<file path="config.mk">
export PLATFORM = ihp-sg13g2
export DESIGN_NAME = mdu_hilo
export DESIGN_NICKNAME = d
export VERILOG_FILES = /design/src/rtl/mdu_hilo.sv
export SDC_FILE = /design/constraint.sdc
export NUM_CORES = 1
export LEC_CHECK = 0
export BUFFER_PORTS_ARGS = -buffer_cell sg13g2_buf_2
export CORE_ASPECT_RATIO = 1.2
export CORE_MARGIN = 25
export CORE_UTILIZATION = 63
export CTS_CLUSTER_SIZE = 6
export DETAILED_ROUTE_END_ITERATION = 10
export PLACE_DENSITY = 0.9
export SYNTH_ARGS = -nofsm -noshare
export SYNTH_HDL_FRONTEND = slang
export SYNTH_SLANG_ARGS = --single-unit
</file>
<file path="constraint.sdc">
create_clock -name clk -period 3.06 [get_ports clk]
set_input_delay 0.612 -clock clk [delete_from_list [all_inputs] [get_ports clk]]
set_output_delay 0.612 -clock clk [all_outputs]
set_load 0.02 [all_outputs]
</file>
<file path="src/rtl/mdu_hilo.sv">
// Iterative multiply/divide unit owning the HI/LO pair: one shift-add or
// restoring shift-subtract step per cycle, with sign fix-up on the final cycle.
module mdu_hilo #(
    parameter int unsigned WIDTH = 32
) (
    input  logic             clk,
    input  logic             rst,
    input  logic             start,
    input  logic [2:0]       op,
    input  logic [WIDTH-1:0] a,
    input  logic [WIDTH-1:0] b,
    output logic             busy,
    output logic             done,
    output logic [WIDTH-1:0] hi,
    output logic [WIDTH-1:0] lo
);

    localparam int unsigned CW = (WIDTH > 1) ? $clog2(WIDTH) : 1;

    typedef enum logic [1:0] {IDLE, CALC, FIX} state_t;

    state_t             state, state_next;
    logic [CW-1:0]      cnt;
    logic [2*WIDTH-1:0] acc;
    logic [WIDTH-1:0]   mag_b;
    logic               is_div, neg_a, neg_b, b_zero;

    logic               issue, signed_op;
    logic [WIDTH-1:0]   abs_a, abs_b;
    logic [WIDTH:0]     mul_sum, div_shift, div_diff;
    logic [2*WIDTH-1:0] acc_step;
    logic [WIDTH-1:0]   quo, rem, res_hi, res_lo;

    assign issue     = start && (state == IDLE) && (op <= 3'd3);
    assign signed_op = ~op[0];
    assign abs_a     = (signed_op && a[WIDTH-1]) ? -a : a;
    assign abs_b     = (signed_op && b[WIDTH-1]) ? -b : b;
    assign busy      = (state != IDLE);

    always_comb begin
        state_next = state;
        case (state)
            IDLE:    if (issue) state_next = CALC;
            CALC:    if (cnt == CW'(WIDTH - 1)) state_next = FIX;
            FIX:     state_next = IDLE;
            default: state_next = IDLE;
        endcase
    end

    always_ff @(posedge clk) begin
        if (rst) state <= IDLE;
        else     state <= state_next;
    end

    // acc holds {partial product, multiplier} for multiply and {remainder, quotient} for divide.
    always_comb begin
        mul_sum   = {1'b0, acc[2*WIDTH-1:WIDTH]} + (acc[0] ? {1'b0, mag_b} : '0);
        div_shift = acc[2*WIDTH-1:WIDTH-1];
        div_diff  = div_shift - {1'b0, mag_b};
        if (!is_div)
            acc_step = {mul_sum, acc[WIDTH-1:1]};
        else if (div_diff[WIDTH])
            acc_step = {div_shift[WIDTH-1:0], acc[WIDTH-2:0], 1'b0};
        else
            acc_step = {div_diff[WIDTH-1:0], acc[WIDTH-2:0], 1'b1};
    end

    always_comb begin
        quo = acc[WIDTH-1:0];
        rem = acc[2*WIDTH-1:WIDTH];
        if (!is_div) begin
            {res_hi, res_lo} = (neg_a ^ neg_b) ? -acc : acc;
        end else begin
            // Divide by zero leaves |a| in the remainder, so re-signing it restores a.
            res_hi = neg_a ? -rem : rem;
            if (b_zero)
                res_lo = '1;
            else
                res_lo = (neg_a ^ neg_b) ? -quo : quo;
        end
    end

    always_ff @(posedge clk) begin
        if (rst) begin
            hi     <= '0;
            lo     <= '0;
            done   <= 1'b0;
            cnt    <= '0;
            acc    <= '0;
            mag_b  <= '0;
            is_div <= 1'b0;
            neg_a  <= 1'b0;
            neg_b  <= 1'b0;
            b_zero <= 1'b0;
        end else begin
            done <= (state == FIX);
            case (state)
                IDLE: begin
                    if (issue) begin
                        acc    <= {{WIDTH{1'b0}}, abs_a};
                        mag_b  <= abs_b;
                        is_div <= op[1];
                        neg_a  <= signed_op && a[WIDTH-1];
                        neg_b  <= signed_op && b[WIDTH-1];
                        b_zero <= (b == '0);
                        cnt    <= '0;
                    end else if (start && op == 3'd4) begin
                        hi <= a;
                    end else if (start && op == 3'd5) begin
                        lo <= a;
                    end
                end
                CALC: begin
                    acc <= acc_step;
                    cnt <= cnt + 1'b1;
                end
                FIX: begin
                    hi <= res_hi;
                    lo <= res_lo;
                end
                default: ;
            endcase
        end
    end

endmodule
</file>
==> results_dict.tcl, run 1 <==
set metrics [dict create \
    preCtsSetupSlack_ns -0.0663 \
    violations "fanout limit" \
    avgRoutedWirePerCell_um 27.4 \
    seqPwrFrac_pct 49.8 \
    avgViaCountPerCell 6.74 \
    cts_buffer_depth 3 \
    dpl.hpwl_um 57100 \
    gp_congestion 0.551 \
    antenna_found_initial 0 \
    ant_nets 0 \
    clock-root-buffer "buf_8" \
    wl_metal3_um 28500 \
    ys_seq_area_share_pct 29.4 \
    initial_core_util_pct 64.0 \
    p_int_mw 5.05 \
    die_h_um 284 \
    synth.area.top_cells "dfrbpq_1 29%, xnor2_1 9.7%, a21oi_1 8.3%" \
    finClkSkew_ns 0.0282 \
    peakVddDrop_uv 10400 \
    grt_max_degree 17 \
    drc 0 \
    layout-drive-gt1-share_pct 7.52 \
    yosys.area.top_type "dfrbpq_1" \
    drt-metal2-wl_um 34500 \
    rows 61 \
    cts_resized 0 \
    die_w_um 245 \
    post-route-period-util_pct 90.2 \
    p_per_area_mw_per_mm2 202 \
    insertion_delay_ns 0.40 \
    maxCapViolations 0 \
    grt_first_pass_wirelength_um 110000 \
    drv_fanout 1 \
    clkTransAtPathRegs_ns 0.03 \
    synth-warning-count 1 \
    fin_cells 2620 \
    vias 17700 \
    crit_path_max_fanout 8 \
    finalSetupViolCount 0 \
    grt_setup_unrepaired "false" \
    final_max_slew_viol_count 0 \
    cts_sinks 172 \
    synth_cell_type_count 32 \
    swShare_pct 22.2 \
    layout.nets 2680 \
    start_kind "register" \
    drt_wl_total_um 71700 \
    taps 0 \
    core-area_mm2 0.0447 \
    ys_seq_elements 172 \
    clockPowerShare_pct 36.2 \
    synth_cells 2320 \
    hold_path_class "reg -> reg" \
    holdPathStages 2 \
    outcome "finished with violations" \
    setup_ws_ns 0.300 \
    switching_power_mw 1.44 \
    slew_headroom_pct 71.9 \
    synth_flop_cell "dfrbpq_1" \
    grt_pass1_vias 16200 \
    grt_use_total_pct 13.3 \
    hold_viol_final 0 \
    syn_area_per_cell_um2 12.3 \
    wl_metal4_um 8630 \
    drtIter0Drc 1654 \
    period_minus_slack_ns 2.76 \
    synth_top_area_share_pct 29.4 \
    place_inst 2559 \
    first_pass_iters 5 \
    utilization_pct 71.8 \
    fmax_ghz 0.362 \
    required_ns 3.33 \
    worstSetupPathType "reg -> reg" \
    cts_htree_levels 5 \
    rr_worst_depth 16 \
    grt.overflow.total 0 \
    io_pins 136 \
    io_buffers 135 \
    arrival_ns 3.03 \
    end_kind "register" \
    combPwrFrac_pct 14.0 \
    leakagePower_nw 976 \
    ctsHoldBuffers 0 \
    cts_setup_buffers 0 \
    fillers 2103 \
    worst_slew_pin_slew_ns 0.706 \
    die_area_mm2 0.0693 \
    cts_tree "done" \
    area.growth.synth_to_final_pct 12.1 \
    cts_made_buffers 49 \
    diodes 0 \
    synth_area_mm2 0.0286 \
]
-- synthesized netlist by cell type, drive strengths merged, types with 48 or more instances --
| master | count |
|---|---|
| buf | 295 |
| nor2 | 268 |
| a21oi | 261 |
| nand2 | 251 |
| o21ai | 193 |
| xnor2 | 192 |
| dfrbpq | 172 |
| inv | 117 |
| nor3 | 86 |
| nand3 | 61 |
| a221oi | 56 |
| a22oi | 52 |
| mux2 | 48 |
-- worst max-delay path: stages, from the launching register on --
cell and delay, ns:
dfrbpq_1 0.29, buf_2 0.20, buf_1 0.15, buf_1 0.14, buf_1 0.16, a21oi_1 0.11
nor2_1 0.08, o21ai_1 0.10, nor3_1 0.17, a221oi_1 0.19, a21oi_1 0.12, a221oi_1 0.05
nor4_1 0.28, a221oi_1 0.10, nor3_1 0.20, mux2_1 0.21, nand3b_1 0.09
-- power groups by stage --
stage               clock network (mW)  logic, mW  registers, mW
global placement                     0      0.837           3.25
detailed placement                   0      0.871           3.25
CTS                               2.35      0.885           3.23
finish                            2.35      0.909           3.23
global route                      2.47      0.994           3.24
floorplan                            0      0.692           3.20
-- area by class of cell --
class	count	area, µm²	share of cell area (%)
clock buffers	49	1500	4.69
multi-input cells	1735	17300	54.0
repair buffers	363	2890	9.01
tie cells	172	1250	3.89
clock inverters	12	65.3	0.204
flip-flops and latches	172	8430	26.3
inverters	117	637	1.98
-- path summary, 6_finish.rpt --
path / startpoint / endpoint / slack [ns]
setup / recovery: acc[0]$_SDFFE_PP0P_ / acc[62]$_SDFFE_PP0P_ / 0.30
hold reg to reg: lo[4]$_SDFFE_PP0P_ / lo[4]$_SDFFE_PP0P_ / 0.30
setup reg to reg: acc[0]$_SDFFE_PP0P_ / acc[62]$_SDFFE_PP0P_ / 0.30
hold / removal: lo[4]$_SDFFE_PP0P_ / lo[4]$_SDFFE_PP0P_ / 0.30
-- routing by layer --
layer / track usage [%] / part of all wire [%] / up-vias
Metal4: 1.88 / 12 / 4
Metal2: 34.6 / 48 / 8030
Metal3: 18.6 / 40 / 1297
Metal5: 0 / 0.014 / -
Metal1: - / - / 8323
-- flip-flops by register name, summed over array words and instances (netlist names) --
register / cells
b_zero: 1
mag_b: 32
cnt: 5
neg_a: 1
lo: 32
hi: 32
acc: 64
state: 2
done: 1
is_div: 1
neg_b: 1
-- kinds of logic after synthesis --
logic type | count (synthesis) | share of synthesized area (%)
buffers and inverters | 412 | 10.1
and+or+nand+nor | 863 | 25.2
muxes | 48 | 3.04
DFF | 172 | 29.4
AOI/OAI and AO/OA | 596 | 20.7
other | 1 | 0.0254
xor gates and xnor gates | 228 | 11.6
-- layout by cell type, fill, tap and decap left out --
master	n
or2_1	14
nor4_2	4
buf_8	33
buf_1	221
nand3_1	61
or4_1	5
and4_1	8
nor3_1	84
dfrbpq_1	172
nand3b_1	14
a22oi_1	52
and2_1	32
nor2_1	268
xor2_1	36
a21oi_1	261
nor2b_1	29
xnor2_1	192
tiehi	172
a21o_1	34
nand2b_1	36
nor4_1	14
mux2_1	48
a221oi_1	56
nand4_1	25
buf_2	142
o21ai_1	193
nand2_1	251
and3_1	8
inv_1	129
buf_16	16
or3_1	8
nor3_2	2
-- per-stage QoR --
step | TNS (ns) | cell area (µm²) | total power [mW] | hold slack, ns
after floorplan | 0 | 29900 | 3.89 | 0.277
after global placement | 0 | 30500 | 4.09 | 0.288
after detailed placement | -0.0813 | 30500 | 4.12 | 0.296
after CTS | 0 | 32100 | 6.46 | 0.307
after global routing | 0 | 32100 | 6.71 | 0.317
final | 0 | 32100 | 6.49 | 0.304
(Power assumes the default switching activity.)
==> inputs of run 2 (changes only) <==
--- a/config.mk
+++ b/config.mk
@@ -6,9 +6,11 @@
 export NUM_CORES = 1
 export LEC_CHECK = 0
 export BUFFER_PORTS_ARGS = -buffer_cell sg13g2_buf_2
+export CELL_PAD_IN_SITES_DETAIL_PLACEMENT = 1
+export CELL_PAD_IN_SITES_GLOBAL_PLACEMENT = 1
 export CORE_ASPECT_RATIO = 1.2
 export CORE_MARGIN = 25
-export CORE_UTILIZATION = 63
+export CORE_UTILIZATION = 48
 export CTS_CLUSTER_SIZE = 6
 export DETAILED_ROUTE_END_ITERATION = 10
 export PLACE_DENSITY = 0.9
==> run 2 against run 1 <==
  * The run still ends with fanout limit unresolved
  * Cell count rose by 0.27%
  * Sequential cell count did not move
  * Clock skew fell by 0.017 ns
  * Clock-buffer cell count unchanged
  * First-iteration DRC count down 5.0%
  * Setup slack got worse by 0.092 ns
  * Power is 1.3% higher
  * Hold slack lost 0.0015 ns
  * Global-route usage fell by 0.85 points
  * Design area is 0.31% higher
  * Utilization is 17 points lower
  * Critical endpoint is now hi[24]$_SDFFE_PP0P_
==> results_dict.tcl, run 2 (same netlist as run 1, synthesis figures left out) <==
set metrics [dict create \
    drc 0 \
    hold_ws_ns 0.302 \
    worst_slew_pin_slew_ns 0.628 \
    insertion_delay_ns 0.39 \
    setup_ws_ns 0.208 \
    drv_fanout 1 \
    total_power_mw 6.58 \
    core-area_mm2 0.0588 \
    die_h_um 318 \
    final_cell_mix "268 x nor2_1, 261 x a21oi_1, 251 x nand2_1" \
    taps 0 \
    final_common_cell "nor2_1" \
    initial_core_util_pct 48.7 \
    place_inst 2566 \
    die_area_mm2 0.0867 \
    final_max_slew_viol_count 0 \
    p_int_mw 5.05 \
    avgRoutedWirePerCell_um 32.0 \
    peakVddDrop_uv 5970 \
    top_register "acc" \
    avgViaCountPerCell 6.79 \
    worstSetupPathType "reg -> reg" \
    violations "fanout limit" \
    finalSetupTns_ns 0 \
    gp_congestion 0.524 \
    cts_sinks 172 \
    p_per_area_mw_per_mm2 204 \
    preCtsSetupSlack_ns -0.0877 \
    finalSetupViolCount 0 \
    utilization_pct 54.7 \
    antenna_found_initial 0 \
    grt_pass1_vias 17300 \
    grt_use_total_pct 12.5 \
    vias 17800 \
    start_kind "register" \
    ant_nets 0 \
    io_buffers 135 \
    grt_setup_unrepaired "false" \
    post-route-period-util_pct 93.2 \
    cts_made_buffers 49 \
    switching_power_mw 1.52 \
    rows 70 \
    grt_first_pass_wirelength_um 128000 \
    layout.nets 2687 \
    maxCapViolations 0 \
    required_ns 3.31 \
    slew_headroom_pct 74.9 \
    hold_path_class "reg -> reg" \
    combPwrFrac_pct 14.5 \
    ctsHoldBuffers 0 \
    dpl_cell_area_mm2 0.0306 \
    first_pass_iters 4 \
    hold_viol_final 0 \
    fin_cells 2627 \
    cts_setup_buffers 0 \
    fmax_ghz 0.351 \
    dpl.hpwl_um 65400 \
    period_minus_slack_ns 2.85 \
    swShare_pct 23.1 \
    grt.overflow.total 0 \
    finClkSkew_ns 0.0116 \
    largest_reg_flops 64 \
    seqPwrFrac_pct 49.2 \
    io_pins 136 \
    leakagePower_nw 1490 \
    drt_wl_total_um 84000 \
    arrival_ns 3.10 \
    cts_tree "done" \
    layout-drive-gt1-share_pct 7.58 \
    diodes 0 \
    clkTransAtPathRegs_ns 0.03 \
    crit_path_max_fanout 8 \
    die_w_um 273 \
    drtIter0Drc 1572 \
    outcome "finished with violations" \
    cts_htree_levels 5 \
    clock-root-buffer "buf_8" \
    end_kind "register" \
    clockPowerShare_pct 36.3 \
    finalInstanceArea_mm2 0.0322 \
    cts_buffer_depth 3 \
    grt_max_degree 17 \
    area.growth.synth_to_final_pct 12.4 \
]
## run 2: cell count changes in the layout (fill, tap and decap cells not counted), sizes merged
cell / delta
buf: +7
## run 2: layout make-up
type / instances / area [µm²]
inverters: 117 / 637
clock inverters: 12 / 65.3
multi-input cells: 1735 / 17300
flip-flops and latches: 172 / 8430
fillers: 4477 / 26600
repair buffers: 370 / 2960
clock buffers: 49 / 1500
tie cells: 172 / 1250
## run 2: final timing paths
check                         to  depth (start not counted)  slack [ns]                start
max          hi[24]$_SDFFE_PP0P_                         12        0.21  acc[0]$_SDFFE_PP0P_
min          lo[26]$_SDFFE_PP0P_                          2        0.30  lo[26]$_SDFFE_PP0P_
max reg2reg  hi[24]$_SDFFE_PP0P_                         12        0.21  acc[0]$_SDFFE_PP0P_
min reg2reg  lo[26]$_SDFFE_PP0P_                          2        0.30  lo[26]$_SDFFE_PP0P_
## run 2: power groups by stage
stage | registers [mW] | clock network [mW] | logic (mW)
floorplan | 3.20 | 0 | 0.692
global placement | 3.25 | 0 | 0.864
detailed placement | 3.26 | 0 | 0.906
CTS | 3.23 | 2.39 | 0.929
global route | 3.24 | 2.50 | 1.04
finish | 3.23 | 2.39 | 0.954
## run 2: layer usage
layer	routed length [µm]	part of all wire, %	GRT usage, %
Metal2	43700	52	33.2
Metal3	32600	39	17.0
Metal4	7560	9.0	1.39
Metal5	146	0.17	0
## run 2: worst max-delay path: stages, from the launching register on
cell and delay [ns]:
dfrbpq_1 0.27, nor4_2 0.24, and4_1 0.26, nand4_1 0.28
or4_1 0.33, nor3_2 0.19, and2_1 0.18, nor2b_1 0.16
nor2_1 0.26, and4_1 0.22, nor2_1 0.04, xnor2_1 0.15
o21ai_1 0.11
## run 2: what timing repair did
action	CTS	global route
hold endpoints to repair	0	0
gates resized for setup	0	3
setup endpoints to repair	0	2
==> inputs of run 3 (changes only) <==
--- a/config.mk
+++ b/config.mk
@@ -14,6 +14,7 @@
 export CTS_CLUSTER_SIZE = 6
 export DETAILED_ROUTE_END_ITERATION = 10
 export PLACE_DENSITY = 0.9
+export RECOVER_POWER = 50
 export SYNTH_ARGS = -nofsm -noshare
 export SYNTH_HDL_FRONTEND = slang
 export SYNTH_SLANG_ARGS = --single-unit
==> run 3 against run 2 <==
  * The run still ends with fanout limit unresolved
  * Clock power barely moved
  * Global-route usage did not move
  * Clock-buffer cell count did not move
  * Combinational power fell by 0.7%
  * Sequential cell count did not move
  * Cell count did not move
  * Hold slack barely moved
  * Largest power group unchanged
  * Fmax barely moved
  * Die area did not move
  * Setup slack improved by 0.0016 ns
  * Power fell by 0.18%
  * Critical path depth did not move
==> results_dict.tcl, run 3 (same netlist as run 1, synthesis figures left out) <==
set metrics [dict create \
    grt_max_degree 17 \
    peakVddDrop_uv 5980 \
    cp_slowest_cell "or4_1" \
    layout.nets 2687 \
    finalSetupViolCount 0 \
    crit_path_start "acc[0]$_SDFFE_PP0P_" \
    maxCapViolations 0 \
    total_power_mw 6.57 \
    rr_startpoint "acc[0]$_SDFFE_PP0P_" \
    gp_congestion 0.524 \
    drc 0 \
    clockPowerShare_pct 36.3 \
    crit_path_max_fanout 8 \
    taps 0 \
    swShare_pct 23.1 \
    worstSetupPathType "reg -> reg" \
    initial_core_util_pct 48.7 \
    avgViaCountPerCell 6.80 \
    path_cells "nor4_2 -> and4_1 -> nand4_1 -> or4_1 -> nor3_2 -> and2_1 -> nor2b_1 -> nor2_1 -> and4_1 -> nor2_1 -> xnor2_1 -> o21ai_1" \
    grt_first_pass_wirelength_um 128000 \
    outcome "finished with violations" \
    grt.overflow.total 0 \
    grt_pass1_vias 17300 \
    cts_htree_levels 5 \
    top_register "acc" \
    first_pass_iters 5 \
    io_buffers 135 \
    violations "fanout limit" \
    die_h_um 318 \
    final_common_cell "buf_1" \
    ant_nets 0 \
    finalSetupTns_ns 0 \
    rows 70 \
    place_inst 2566 \
    die_w_um 273 \
    switching_power_mw 1.52 \
    cts_tree "done" \
    start_kind "register" \
    area.growth.synth_to_final_pct 11.9 \
    required_ns 3.30 \
    cts_buffer_depth 3 \
    end_kind "register" \
    leakagePower_nw 1490 \
    cts_setup_buffers 0 \
    slew_headroom_pct 74.1 \
    p_per_area_mw_per_mm2 205 \
    grt_setup_unrepaired "false" \
    io_pins 136 \
    die_area_mm2 0.0867 \
    worst_slew_pin_slew_ns 0.648 \
    clkTransAtPathRegs_ns 0.03 \
    cts_made_buffers 49 \
    fmax_ghz 0.351 \
    post-route-period-util_pct 93.2 \
    drtIter0Drc 1571 \
    finClkSkew_ns 0.0119 \
    diodes 0 \
    period_minus_slack_ns 2.85 \
    avgRoutedWirePerCell_um 31.9 \
    seqPwrFrac_pct 49.2 \
    clock-root-buffer "buf_8" \
    final_max_slew_viol_count 0 \
    insertion_delay_ns 0.39 \
    grt_use_total_pct 12.5 \
    core-area_mm2 0.0588 \
    drv_fanout 1 \
    final_cell_mix "299 x buf_1, 268 x nor2_1, 261 x a21oi_1" \
    fin_cells 2627 \
    layout-drive-gt1-share_pct 4.91 \
    holdCritStartpoint "lo[26]$_SDFFE_PP0P_" \
    drt_wl_total_um 83900 \
    p_int_mw 5.05 \
    combPwrFrac_pct 14.4 \
    cpPeakStageDelay_ns 0.34 \
    arrival_ns 3.09 \
    dpl.hpwl_um 65400 \
    hold_path_class "reg -> reg" \
    hold_viol_final 0 \
    vias 17900 \
    antenna_found_initial 0 \
    cts_sinks 172 \
    largest_reg_flops 64 \
]
[run 3: cell count changes in the layout (fill, tap and decap cells not counted)]
cell / delta
buf_1: +70
buf_2: -69
buf_8: -1
[run 3: critical path: cells and delay by family (launching register included)]
kind,cells,cell delay [ns]
XOR/XNOR,1,0.14
flip-flops,1,0.27
AO/OA/AOI/OAI,1,0.11
AND/OR/NAND/NOR,10,2.18
[run 3: path summary, 6_finish.rpt]
kind | endpoint | slack (ns) | depth (start not counted)
setup / recovery | hi[24]$_SDFFE_PP0P_ | 0.21 | 12
hold / removal | lo[26]$_SDFFE_PP0P_ | 0.30 | 2
setup reg to reg | hi[24]$_SDFFE_PP0P_ | 0.21 | 12
hold reg to reg | lo[26]$_SDFFE_PP0P_ | 0.30 | 2
[run 3: stage by stage]
step	utilization [%]	setup WS (ns)	hold WS, ns	cell area, µm²
2_1_floorplan	-	0.276	0.277	29900
3_3_place_gp	52.0	-0.0347	0.293	30600
3_5_place_dp	52.0	-0.0877	0.297	30600
4_1_cts	54.7	0.147	0.305	32200
5_1_grt	54.5	0.0196	0.318	32000
6_report	54.5	0.210	0.302	32000
[run 3: routing by layer]
| metal | wire length [µm] | global-route usage [%] | up-vias |
|---|---|---|---|
| Metal5 | 134 | 0 | - |
| Metal4 | 7660 | 1.39 | 10 |
| Metal3 | 32400 | 17.0 | 1014 |
| Metal1 | - | - | 8316 |
| Metal2 | 43600 | 33.2 | 8523 |
[run 3: area by class of cell]
cell class | instances | area [µm²]
Fill cell | 4500 | 26800
Multi-Input combinational cell | 1735 | 17300
Inverter | 117 | 637
Tie cell | 172 | 1250
Clock buffer | 49 | 1500
Clock inverter | 12 | 65.3
Sequential cell | 172 | 8430
Timing Repair Buffer | 370 | 2820
[run 3: power by group through the flow]
stage / Combinational, mW / Clock [mW] / Sequential [mW]
3_5_place_dp: 0.906 / 0 / 3.26
5_1_grt: 1.04 / 2.50 / 3.24
4_1_cts: 0.929 / 2.39 / 3.23
2_1_floorplan: 0.692 / 0 / 3.20
6_report: 0.947 / 2.39 / 3.23
3_3_place_gp: 0.864 / 0 / 3.25
[run 3: timing repair]
action,in CTS,in global routing
hold buffers,0,0
setup endpoints to repair,0,2
gates resized for setup,0,3
